File: src/rtl/ftq_fetch_reader_pkg.sv
// Shared widths, block FSM encodings and the latched FTQ entry type for the
// fetch-target-queue read side.
package ftq_fetch_reader_pkg;

  localparam int ADDR_W  = 32;
  localparam int PTR_W   = 6;
  localparam int FETCH_N = 4;
  localparam int DATA_W  = 32 * FETCH_N;

  localparam logic [1:0] ST_IDLE = 2'd0;
  localparam logic [1:0] ST_REQ  = 2'd1;
  localparam logic [1:0] ST_WAIT = 2'd2;
  localparam logic [1:0] ST_OUT  = 2'd3;

  typedef struct packed {
    logic [ADDR_W-1:0]  pc;
    logic               taken;
    logic [1:0]         slot;
    logic [ADDR_W-1:0]  target;
    logic [PTR_W-1:0]   ptr;
    logic [FETCH_N-1:0] mask;
  } entry_t;

  function automatic logic [ADDR_W-1:0] align_fetch_addr(input logic [ADDR_W-1:0] pc);
    return {pc[ADDR_W-1:4], 4'b0000};
  endfunction

endpackage

File: src/rtl/ftq_fetch_reader_if.sv
// Bundles the FTQ head, ICache and predecode-side signals of the fetch reader.
// master = the reader block, slave = its environment (FTQ, ICache, predecode).
interface ftq_fetch_reader_if;
  import ftq_fetch_reader_pkg::*;

  logic               FetchTQStop;
  logic               FetchTQFlash;
  logic               FetchBusy;
  logic               QEmpty;
  logic [ADDR_W-1:0]  QHeadPc;
  logic               QHeadTaken;
  logic [1:0]         QHeadSlot;
  logic [ADDR_W-1:0]  QHeadTarget;
  logic [PTR_W-1:0]   QHeadPtr;
  logic               QRable;
  logic               IcReq;
  logic [ADDR_W-1:0]  IcAddr;
  logic               IcAck;
  logic               IcRespValid;
  logic [DATA_W-1:0]  IcRespData;
  logic               FetchOutAble;
  logic [ADDR_W-1:0]  FetchOutPc;
  logic [DATA_W-1:0]  FetchOutInst;
  logic [FETCH_N-1:0] FetchOutMask;
  logic [PTR_W-1:0]   FetchOutPtr;
  logic               FetchOutTaken;
  logic [ADDR_W-1:0]  FetchOutTarget;

  modport master (
    input  FetchTQStop, FetchTQFlash, QEmpty, QHeadPc, QHeadTaken, QHeadSlot,
           QHeadTarget, QHeadPtr, IcAck, IcRespValid, IcRespData,
    output FetchBusy, QRable, IcReq, IcAddr, FetchOutAble, FetchOutPc,
           FetchOutInst, FetchOutMask, FetchOutPtr, FetchOutTaken, FetchOutTarget
  );

  modport slave (
    output FetchTQStop, FetchTQFlash, QEmpty, QHeadPc, QHeadTaken, QHeadSlot,
           QHeadTarget, QHeadPtr, IcAck, IcRespValid, IcRespData,
    input  FetchBusy, QRable, IcReq, IcAddr, FetchOutAble, FetchOutPc,
           FetchOutInst, FetchOutMask, FetchOutPtr, FetchOutTaken, FetchOutTarget
  );

endinterface

File: src/rtl/ftq_mask_gen.sv
// Turns a block's first slot and predicted-taken slot into the mask of
// instructions that belong to the fetch packet.
module ftq_mask_gen
  import ftq_fetch_reader_pkg::*;
(
  input  logic [1:0]         first_slot,
  input  logic               taken,
  input  logic [1:0]         taken_slot,
  output logic [FETCH_N-1:0] mask
);

  logic [1:0] last_slot;

  // Slots from the start PC up to the taken branch (or group end); a taken
  // slot before the start is a malformed entry and keeps only the first slot.
  always_comb begin
    mask      = '0;
    last_slot = taken ? taken_slot : 2'd3;
    if (taken && (taken_slot < first_slot)) begin
      mask[first_slot] = 1'b1;
    end else begin
      for (int i = 0; i < FETCH_N; i++) begin
        mask[i] = (2'(i) >= first_slot) && (2'(i) <= last_slot);
      end
    end
  end

endmodule

File: src/rtl/ftq_fetch_reader.sv
// FTQ read side: pops one predicted block, issues one aligned ICache request,
// captures the line and holds a fetch packet for predecode. A redirect can
// leave one response in flight; DropPend remembers to swallow it.
module ftq_fetch_reader
  import ftq_fetch_reader_pkg::*;
(
  input logic                Clk,
  input logic                Rest,
  ftq_fetch_reader_if.master bus
);

  logic [1:0]         state_q, state_d;
  logic               drop_pend_q, drop_pend_d;
  entry_t             entry_q, entry_d;
  logic [DATA_W-1:0]  inst_q, inst_d;
  logic [FETCH_N-1:0] head_mask;
  logic               pop;
  logic               ic_req;
  logic               ic_fire;

  ftq_mask_gen u_mask_gen (
    .first_slot (bus.QHeadPc[3:2]),
    .taken      (bus.QHeadTaken),
    .taken_slot (bus.QHeadSlot),
    .mask       (head_mask)
  );

  // Pop and request handshakes; no new request while a stale response is owed.
  always_comb begin
    pop     = (state_q == ST_IDLE) && !bus.QEmpty && !bus.FetchTQStop &&
              !bus.FetchTQFlash && !Rest;
    ic_req  = (state_q == ST_REQ) && !drop_pend_q && !Rest;
    ic_fire = ic_req && bus.IcAck;
  end

  // Block FSM, entry/data capture and the in-flight-response drop tracking.
  always_comb begin
    state_d     = state_q;
    entry_d     = entry_q;
    inst_d      = inst_q;
    drop_pend_d = drop_pend_q && !bus.IcRespValid;

    case (state_q)
      ST_IDLE: begin
        if (pop) begin
          entry_d.pc     = bus.QHeadPc;
          entry_d.taken  = bus.QHeadTaken;
          entry_d.slot   = bus.QHeadSlot;
          entry_d.target = bus.QHeadTarget;
          entry_d.ptr    = bus.QHeadPtr;
          entry_d.mask   = head_mask;
          state_d        = ST_REQ;
        end
      end
      ST_REQ: begin
        if (ic_fire) state_d = ST_WAIT;
      end
      ST_WAIT: begin
        if (bus.IcRespValid) begin
          inst_d  = bus.IcRespData;
          state_d = ST_OUT;
        end
      end
      ST_OUT: begin
        if (!bus.FetchTQStop) state_d = ST_IDLE;
      end
      default: state_d = ST_IDLE;
    endcase

    if (bus.FetchTQFlash) begin
      state_d = ST_IDLE;
      inst_d  = inst_q;
      if (((state_q == ST_WAIT) && !bus.IcRespValid) || ic_fire) begin
        drop_pend_d = 1'b1;
      end
    end
  end

  // State registers with synchronous reset clearing every visible output.
  always_ff @(posedge Clk) begin
    if (Rest) begin
      state_q     <= ST_IDLE;
      drop_pend_q <= 1'b0;
      entry_q     <= '0;
      inst_q      <= '0;
    end else begin
      state_q     <= state_d;
      drop_pend_q <= drop_pend_d;
      entry_q     <= entry_d;
      inst_q      <= inst_d;
    end
  end

  assign bus.QRable         = pop;
  assign bus.IcReq          = ic_req;
  assign bus.IcAddr         = align_fetch_addr(entry_q.pc);
  assign bus.FetchBusy      = (state_q != ST_IDLE);
  assign bus.FetchOutAble   = (state_q == ST_OUT);
  assign bus.FetchOutPc     = entry_q.pc;
  assign bus.FetchOutInst   = inst_q;
  assign bus.FetchOutMask   = entry_q.mask;
  assign bus.FetchOutPtr    = entry_q.ptr;
  assign bus.FetchOutTaken  = entry_q.taken;
  assign bus.FetchOutTarget = entry_q.target;

endmodule
File: src/flat_wrapper.sv
// flat-port wrapper written by rule: the top's interface ports become plain ports
module ftq_fetch_reader_flat import ftq_fetch_reader_pkg::*;
  (Clk, Rest, bus_FetchTQStop, bus_FetchTQFlash, bus_QEmpty, bus_QHeadPc, bus_QHeadTaken, bus_QHeadSlot, bus_QHeadTarget, bus_QHeadPtr, bus_IcAck, bus_IcRespValid, bus_IcRespData, bus_FetchBusy, bus_QRable, bus_IcReq, bus_IcAddr, bus_FetchOutAble, bus_FetchOutPc, bus_FetchOutInst, bus_FetchOutMask, bus_FetchOutPtr, bus_FetchOutTaken, bus_FetchOutTarget);
  ftq_fetch_reader_if bus_i ();
  input logic Clk;
  input logic Rest;
  input wire logic [$bits(bus_i.FetchTQStop)-1:0] bus_FetchTQStop;
  input wire logic [$bits(bus_i.FetchTQFlash)-1:0] bus_FetchTQFlash;
  input wire logic [$bits(bus_i.QEmpty)-1:0] bus_QEmpty;
  input wire logic [$bits(bus_i.QHeadPc)-1:0] bus_QHeadPc;
  input wire logic [$bits(bus_i.QHeadTaken)-1:0] bus_QHeadTaken;
  input wire logic [$bits(bus_i.QHeadSlot)-1:0] bus_QHeadSlot;
  input wire logic [$bits(bus_i.QHeadTarget)-1:0] bus_QHeadTarget;
  input wire logic [$bits(bus_i.QHeadPtr)-1:0] bus_QHeadPtr;
  input wire logic [$bits(bus_i.IcAck)-1:0] bus_IcAck;
  input wire logic [$bits(bus_i.IcRespValid)-1:0] bus_IcRespValid;
  input wire logic [$bits(bus_i.IcRespData)-1:0] bus_IcRespData;
  output wire logic [$bits(bus_i.FetchBusy)-1:0] bus_FetchBusy;
  output wire logic [$bits(bus_i.QRable)-1:0] bus_QRable;
  output wire logic [$bits(bus_i.IcReq)-1:0] bus_IcReq;
  output wire logic [$bits(bus_i.IcAddr)-1:0] bus_IcAddr;
  output wire logic [$bits(bus_i.FetchOutAble)-1:0] bus_FetchOutAble;
  output wire logic [$bits(bus_i.FetchOutPc)-1:0] bus_FetchOutPc;
  output wire logic [$bits(bus_i.FetchOutInst)-1:0] bus_FetchOutInst;
  output wire logic [$bits(bus_i.FetchOutMask)-1:0] bus_FetchOutMask;
  output wire logic [$bits(bus_i.FetchOutPtr)-1:0] bus_FetchOutPtr;
  output wire logic [$bits(bus_i.FetchOutTaken)-1:0] bus_FetchOutTaken;
  output wire logic [$bits(bus_i.FetchOutTarget)-1:0] bus_FetchOutTarget;
  assign bus_i.FetchTQStop = bus_FetchTQStop;
  assign bus_i.FetchTQFlash = bus_FetchTQFlash;
  assign bus_i.QEmpty = bus_QEmpty;
  assign bus_i.QHeadPc = bus_QHeadPc;
  assign bus_i.QHeadTaken = bus_QHeadTaken;
  assign bus_i.QHeadSlot = bus_QHeadSlot;
  assign bus_i.QHeadTarget = bus_QHeadTarget;
  assign bus_i.QHeadPtr = bus_QHeadPtr;
  assign bus_i.IcAck = bus_IcAck;
  assign bus_i.IcRespValid = bus_IcRespValid;
  assign bus_i.IcRespData = bus_IcRespData;
  assign bus_FetchBusy = bus_i.FetchBusy;
  assign bus_QRable = bus_i.QRable;
  assign bus_IcReq = bus_i.IcReq;
  assign bus_IcAddr = bus_i.IcAddr;
  assign bus_FetchOutAble = bus_i.FetchOutAble;
  assign bus_FetchOutPc = bus_i.FetchOutPc;
  assign bus_FetchOutInst = bus_i.FetchOutInst;
  assign bus_FetchOutMask = bus_i.FetchOutMask;
  assign bus_FetchOutPtr = bus_i.FetchOutPtr;
  assign bus_FetchOutTaken = bus_i.FetchOutTaken;
  assign bus_FetchOutTarget = bus_i.FetchOutTarget;
  ftq_fetch_reader u_core (.Clk(Clk), .Rest(Rest), .bus(bus_i));
endmodule
File: config.mk
export PLATFORM = ihp-sg13g2
export DESIGN_NAME = ftq_fetch_reader_flat
export DESIGN_NICKNAME = d
export VERILOG_FILES = /design/src/rtl/ftq_fetch_reader_pkg.sv /design/src/rtl/ftq_fetch_reader_if.sv /design/src/rtl/ftq_mask_gen.sv /design/src/rtl/ftq_fetch_reader.sv /design/src/flat_wrapper.sv
export SDC_FILE = /design/constraint.sdc
export NUM_CORES = 1
export LEC_CHECK = 0
export BUFFER_PORTS_ARGS = -buffer_cell sg13g2_buf_4
export CAP_MARGIN = 0
export CORE_ASPECT_RATIO = 1.4
export CORE_MARGIN = 24
export CORE_UTILIZATION = 49
export DETAILED_ROUTE_END_ITERATION = 8
export GPL_TIMING_DRIVEN = 0
export HOLD_SLACK_MARGIN = 0.06
export PLACE_DENSITY = 0.85
export SYNTH_ARGS = -nofsm -noshare
export SYNTH_HDL_FRONTEND = slang
export SYNTH_SLANG_ARGS = --single-unit
File: constraint.sdc
create_clock -name Clk -period 1.25 [get_ports Clk]
set_clock_uncertainty 0.15 [all_clocks]
set_input_delay 0.0625 -clock Clk [delete_from_list [all_inputs] [get_ports Clk]]
set_output_delay 0.0625 -clock Clk [all_outputs]
set_load 0.005 [all_outputs]
==> impl_results.md, run 1 <==
* WP data required at 1.23 ns
* Maximum VDD drop at 37.2 mV
* Crit share post-route at 117%
* Post-synth cell types at 27
* Clk sinks at 206
* Detailed Route WL at 94100 µm
* Number of global-route vias before repair at 12100
* Largest net degree at the start of global routing at 9
* Routed via count at 13800
* Total Routing Usage GR at 18.5%
* Clk Latency, worst-skew pair at 0.30 ns
* Netlist Area Pre-Place at 16900 µm²
* Critical path launch point type: flip-flop
* Metal2 GRT Util at 47.5%
* Area grow syn2layout at 94.6%
* Post-synth top area share at 59.6%
* CP max-delay cell: nand4_1
* CP Max Fanout at 8
* DRC violations left at 0
* Diodes inserted at 0
* Hpwl dp at 44900 µm
* Failing checks: negative setup slack
* Share of cells above drive strength 1 at 33.3%
* Pre-antenna DRT Iters at 5
* Reg-to-Reg Start: u_core.state_q[0]
* Io pins at 447
* Critical Path Source: u_core.state_q[0]
* Clk slew on worst S/H paths at 0.03 ns
* ANT nets after route at 0
* Busiest grt layer: Metal2
* First-pass GRT wire length at 112000 µm
* GP Congestion at 0.638
* Slowest cell delay on critical path at 0.21 ns
* Max transition margin at 86.3%
* CTS tree: done
* Crit Path Class: reg2reg
* Slew @ Worst Pin at 0.343 ns
* CP endpoint kind: flip-flop
* PD cells at 505 nW/µm²
* Static Leak at 573 nW
* Worst Path Buf+Inv at 4
* CTS Root Cell: buf_8
* Most instantiated library cell after synthesis: dfrbpq_1
* Final min period at 1.46 ns
* Vias per cell at 7.12
* Yosys reg bits at 206
* Mapped Cells at 911
* Post-synth top cells: dfrbpq_1, o21ai_1, a21oi_1
* Slew Limit Fails at 0
* Core Area at 33800 µm²
* Leading area contributor after synthesis: dfrbpq_1
* Crit-path leading delay family: simple AND/OR/NAND/NOR gates
* Max-cap violations at 0
* Synth Flop Type: dfrbpq_1
* Max-fanout violation count at 0
* Taps Inserted at 0
* Fmax at 685 MHz
* CP dominant cell by count: buf_8
* # rows at 57
* HP Class: in2reg
* IO buf count at 441
* DR iter-0 viols at 1896
* Crit path depth at 7
* Top post-synthesis cells by area: dfrbpq_1, o21ai_1, a21oi_1
* Hold WS at 0.132 ns
* RSZ-0062 raised after global routing: true
* Synth Area per Inst at 18.6 µm²
* Post-DR wirelength/cell at 48.6 µm
* Reg2reg setup slack at -0.21 ns
* Warnings from Yosys at 1
* Run status: complete, but fails checks
* Grt Metal3 use at 26.2%
* Setup TNS at -16.10 ns
* Nets at 2144
* H-Tree Level Count at 2
* Worst Reg-to-Reg Cells at 7
* Clk buf depth at 3
* CP arrival at 1.44 ns
* Reg2reg end: u_core.bus.FetchOutTarget[29]
* Final worst slack at -0.211 ns
* Starting Density at 50.1%
* # setup viols final at 197
* Sequential area share after synthesis at 59.6%
* Die span in x at 205 µm
* Final hold violations at 0
* TritonCTS Buffers at 31
* Grt Metal4 use at 3.07%
* Initial antenna violation count at 0
* CP Cell Sequence: buf_8 -> nor4_2 -> buf_1 -> buf_8 -> buf_8 -> nand4_1 -> o21ai_1
* CP endpoint: u_core.bus.FetchOutTarget[29]
* Overflow after GRT at 0
* Total die area at 55000 µm²
* Die height at 268 µm
[worst min-delay path: stages]
cell     delay, ns
buf_4         0.07
nor4_2        0.05
buf_1         0.09
buf_8         0.08
buf_8         0.08
nand4_1       0.06
o21ai_1       0.04
[cells in the final DEF (no fill, tap or decap), types with 4 or more instances in the layout]
cell,Yosys,layout
buf_2,18,34
inv_1,5,4
buf_1,98,144
tielo,1,4
dlygate4sd3_1,0,213
buf_8,0,34
a21oi_1,131,79
buf_4,7,448
nand2_1,10,10
nand3_1,128,128
a21oi_2,0,52
nand4_1,10,10
nand2b_1,4,4
nor2_1,6,6
o21ai_1,140,140
nor2b_1,68,66
tiehi,1,206
dfrbpq_1,206,204
buf_16,0,67
mux2_1,65,65
[stage by stage]
| stage | area (µm²) | setup slack, ns | utilization [%] | total power [mW] | cells |
|---|---|---|---|---|---|
| 2_1_floorplan | 18500 | 0.111 | - | 9.48 | 1119 |
| 3_3_place_gp | 24900 | -0.111 | 73.5 | 10.1 | 1560 |
| 3_5_place_dp | 25500 | -0.610 | 75.4 | 10.1 | 1651 |
| 4_1_cts | 31600 | -0.0788 | 93.5 | 16.0 | 1911 |
| 5_1_grt | 33000 | -0.200 | 97.5 | 16.8 | 1937 |
| 6_report | 33000 | -0.211 | 97.5 | 16.7 | 1937 |
[sequential cells by signal, summed over array words and instances, names as in the netlist]
name,count
u_core.state_q,2
u_core.bus.FetchOutTarget,32
u_core.bus.FetchOutPc,32
u_core.bus.FetchOutInst,128
u_core.bus.FetchOutTaken,1
u_core.bus.FetchOutMask,4
u_core.bus.FetchOutPtr,6
u_core.drop_pend_q,1
[layer usage]
layer	wire length (µm)	share of wire, %
Metal2	41500	44
Metal3	36300	39
Metal4	16000	17
Metal5	372	0.40
[cell type report]
cell class	instances	area (µm²)
clock inverter	1	7.26
buffer	117	1550
clock buffer	33	1390
fill	319	846
tie	210	1520
multi-input combinational	574	6120
inverter	6	47.2
timing repair buffer	790	12200
sequential	206	10100
[worst min path at each step]
stage | start | depth (start not counted) | slack [ns] | end
after floorplan | bus_QHeadPc[2] | 2 | 0.01 | u_core.bus.FetchOutPc[2]
after global placement | bus_QHeadPc[21] | 3 | 0.08 | u_core.bus.FetchOutPc[21]
after detailed placement | bus_QHeadPc[21] | 3 | 0.09 | u_core.bus.FetchOutPc[21]
after CTS | bus_FetchTQStop | 4 | -0.07 | u_core.state_q[1]
after global routing | bus_QEmpty | 7 | 0.13 | u_core.bus.FetchOutPc[21]
final | bus_QEmpty | 7 | 0.13 | u_core.bus.FetchOutPc[21]
[where the power goes]
group	switching, mW	internal [mW]
registers	0.0592	9.04
clock network	2.23	3.54
logic	0.762	1.02
total	3.06	13.6
[logic make-up after synthesis]
family / Yosys count / synth area share, %
compound gates: 274 / 14.7
simple gates: 235 / 12.7
flops: 206 / 59.6
buf+inv: 129 / 5.96
mux: 65 / 6.96
other cells: 2 / 0.0857
[repair_timing]
item / 4_1_cts / 5_1_grt
endpoints found under the setup margin: 200 / 185
resized for setup: 139 / 164
hold buffers: 212 / 1
setup buffers: 20 / 31
endpoints found under the hold margin: 206 / 2
pin swaps: 66 / 99
(Power assumes the default switching activity.)
==> run 2: changes to the inputs <==
==> constraint.sdc (replaced) <==
create_clock -name Clk -period 1.25 [get_ports Clk]
set_clock_uncertainty 0.15 [all_clocks]
set_input_delay 0.25 -clock Clk [delete_from_list [all_inputs] [get_ports Clk]]
set_output_delay 0.25 -clock Clk [all_outputs]
set_load 0.005 [all_outputs]
==> impl_results.md, run 2 <==
* Most instantiated library cell after synthesis: dfrbpq_1
* Io pins at 447 (unchanged)
* Leading area contributor after synthesis: dfrbpq_1
* Stopped at: global routing
* Log Error: [ERROR DPL-0038] Utilization greater than 100%, impossible to legalize
* Post-synth cell types at 27 (unchanged)
* Sequential area share after synthesis at 59.6% (unchanged)
* Netlist Area Pre-Place at 16900 µm² (unchanged)
* Die span in x at 205 µm (unchanged)
* Largest net degree at the start of global routing at 9
* IO buf count at 441 (unchanged)
* Synth Area per Inst at 18.6 µm² (unchanged)
* CTS Root Cell: buf_8
* Hpwl dp at 44900 µm (unchanged)
* Placed Area at 25500 µm² (unchanged)
* Die height at 268 µm (unchanged)
* # rows at 57 (unchanged)
* Yosys reg bits at 206 (unchanged)
* TritonCTS Buffers at 31 (unchanged)
* Clk sinks at 206 (unchanged)
* GP Congestion at 0.638 (unchanged)
* Run status: did not finish
* Starting Density at 50.1% (unchanged)
* H-Tree Level Count at 2 (unchanged)
* Top post-synthesis cells by area: dfrbpq_1, o21ai_1, a21oi_1
* Mapped Cells at 911 (unchanged)
* Crit. endpoint post-GRT repair: u_core.bus.FetchOutInst[116]$_SDFFE_PP0P_/D
* Synth Flop Type: dfrbpq_1
* Post-synth top area share at 59.6% (unchanged)
* Post-synth top cells: dfrbpq_1, o21ai_1, a21oi_1
* Warnings from Yosys at 1 (unchanged)
* Worst EP kind: sequential cell input
* Clk buf depth at 3 (unchanged)
-- run 2: cell counts after synthesis --
No cell type changed its count.
-- run 2: cells by family after synthesis --
group	after synthesis	synth area share [%]
and+or+nand+nor	235	12.7
AOI/OAI and AO/OA	274	14.7
muxes	65	6.96
buffers and inverters	129	5.96
other	2	0.0857
DFF	206	59.6
-- run 2: stage by stage --
step,worst slack (ns),instances
floorplan,0.0993,1119
global placement,-0.237,1560
detailed placement,-0.729,1651
CTS,-0.258,1940
-- run 2: what timing repair did --
action / in CTS
setup buffers: 84
hold buffers: 202
resized for setup: 262
setup endpoints to repair: 203
hold endpoints to repair: 204
pin swaps: 147
==> run 3: changes to the inputs <==
CORE_ASPECT_RATIO = unset   (was 1.4)
CORE_UTILIZATION = 40   (was 49)
HOLD_SLACK_MARGIN = unset   (was 0.06)
PLACE_DENSITY = unset   (was 0.85)
PLACE_DENSITY_LB_ADDON = 0.15   (was unset)
==> impl_results.md, run 3 (same netlist as run 1, synthesis figures left out) <==
* Detailed Route WL at 66700 µm
* Final worst slack at -0.237 ns
* ANT nets after route at 0
* Vias per cell at 5.67
* Initial antenna violation count at 0
* Run status: complete, but fails checks
* Max-fanout violation count at 0
* CP arrival at 1.50 ns
* Slew @ Worst Pin at 0.249 ns
* DR iter-0 viols at 897
* Total die area at 64400 µm²
* Maximum VDD drop at 9.02 mV
* Critical path launch point type: flip-flop
* Commonest non-fill, non-tap cell in the layout: buf_4
* Taps Inserted at 0
* Post-DR wirelength/cell at 34.7 µm
* Final min period at 1.49 ns
* Crit share post-route at 119%
* # setup viols final at 183
* Clk Latency, worst-skew pair at 0.30 ns
* Max transition margin at 90.1%
* Final hold violations at 0
* Worst hold stages at 3
* Io pins at 447 (unchanged)
* Fillcell total at 1404
* CP endpoint kind: flip-flop
* Die span in x at 254 µm (+24%)
* Share of cells above drive strength 1 at 31.8%
* Static Leak at 943 nW
* Fmax at 673 MHz
* GP Congestion at 0.616 (-3.5%)
* Max reg flops at 128
* RSZ-0062 raised after global routing: true
* Largest net degree at the start of global routing at 9
* PD cells at 493 nW/µm²
* Number of global-route vias before repair at 11169
* Pre-antenna DRT Iters at 5
* # rows at 53 (-7.0%)
* Worst Reg-to-Reg Cells at 11
* HP Class: in2reg
* IO buf count at 441 (unchanged)
* Starting Density at 41.2% (-8.9 points)
* Die height at 254 µm (-5.3%)
* Area grow syn2layout at 93.7%
* Core Area at 41200 µm²
* Max-cap violations at 0
* Design area at 32800 µm²
* H-Tree Level Count at 2 (unchanged)
* Clk slew on worst S/H paths at 0.03 ns
* Routed via count at 10918
* Crit Path Class: reg2reg
* TritonCTS Buffers at 31 (unchanged)
* Placed Area at 25500 µm² (unchanged)
* CP Max Fanout at 7
* Hpwl dp at 44900 µm (-0.15%)
* WP data required at 1.26 ns
* Overflow after GRT at 0
* Diodes inserted at 0
* First-pass GRT wire length at 92600 µm
* Most frequent cells in the layout: buf_4, tiehi, dfrbpq_1
* CTS Root Cell: buf_8
* CTS tree: done
* Failing checks: negative setup slack
* Clk sinks at 206 (unchanged)
* Total Routing Usage GR at 12.8%
* Clk buf depth at 3 (unchanged)
* Nets at 2131
* Hold WS at 0.0311 ns
* Slew Limit Fails at 0
* DRC violations left at 0
[run 3: cell type report]
| type | count | area (µm²) | share of cell area [%] |
|---|---|---|---|
| Clock buffer | 33 | 1390 | 4.23 |
| Multi-Input combinational cell | 574 | 5910 | 18.0 |
| Sequential cell | 206 | 10100 | 30.8 |
| Tie cell | 210 | 1520 | 4.64 |
| Timing Repair Buffer | 776 | 12200 | 37.2 |
| Buffer | 118 | 1630 | 4.96 |
| Inverter | 6 | 45.4 | 0.138 |
| Clock inverter | 1 | 7.26 | 0.0221 |
[run 3: critical path, cell delays in order, from the launching register on]
cell	delay (ns)
dfrbpq_2	0.19
buf_8	0.07
buf_8	0.06
nor2b_2	0.14
buf_8	0.11
buf_16	0.07
buf_16	0.09
buf_16	0.08
buf_16	0.06
buf_1	0.08
nand3_1	0.11
a21oi_1	0.12
[run 3: per-stage QoR]
| step | setup TNS (ns) | power (mW) | setup WS [ns] | instances | util (%) |
|---|---|---|---|---|---|
| finish | -20.94 | 16.2 | -0.237 | 1924 | 79.7 |
| CTS | -29.12 | 16.1 | -0.349 | 1914 | 77.9 |
| global route | -32.86 | 16.5 | -0.292 | 1924 | 79.7 |
| floorplan | 0 | 9.48 | 0.0993 | 1119 | - |
| detailed placement | -112.83 | 10.1 | -0.848 | 1651 | 62.0 |
| global placement | -40.32 | 10.1 | -0.325 | 1560 | 60.4 |
[run 3: timing repair]
| action | CTS | global route |
|---|---|---|
| hold buffers | 199 | 0 |
| endpoints found under the setup margin | 200 | 198 |
| setup buffers | 69 | 24 |
| pin swaps | 131 | 73 |
| resized for setup | 202 | 85 |
| hold endpoints to repair | 199 | 0 |
[run 3: worst paths after layout]
kind                                                 start                      endpoint  slack [ns]
worst max-delay path                     u_core.state_q[1]  u_core.bus.FetchOutInst[117]       -0.24
worst max register to register           u_core.state_q[1]  u_core.bus.FetchOutInst[117]       -0.24
worst min-delay path                             bus_IcAck             u_core.state_q[1]        0.03
worst min register to register  u_core.bus.FetchOutMask[3]    u_core.bus.FetchOutMask[3]        0.14
[run 3: metal layers]
layer	global-route usage [%]	wire length [µm]	share of wire (%)	up-vias
Metal3	19.5	28300	42	468
Metal4	0.896	3540	5.3	14
Metal1	-	-	-	5172
Metal2	32.1	34700	52	5264
Metal5	0	133	0.20	-
[run 3: power by group]
part	total [mW]	internal (mW)	switching (mW)
Combinational	1.56	0.971	0.589
Sequential	9.09	9.04	0.0438
Clock	5.52	3.53	1.99
Total	16.2	13.5	2.62
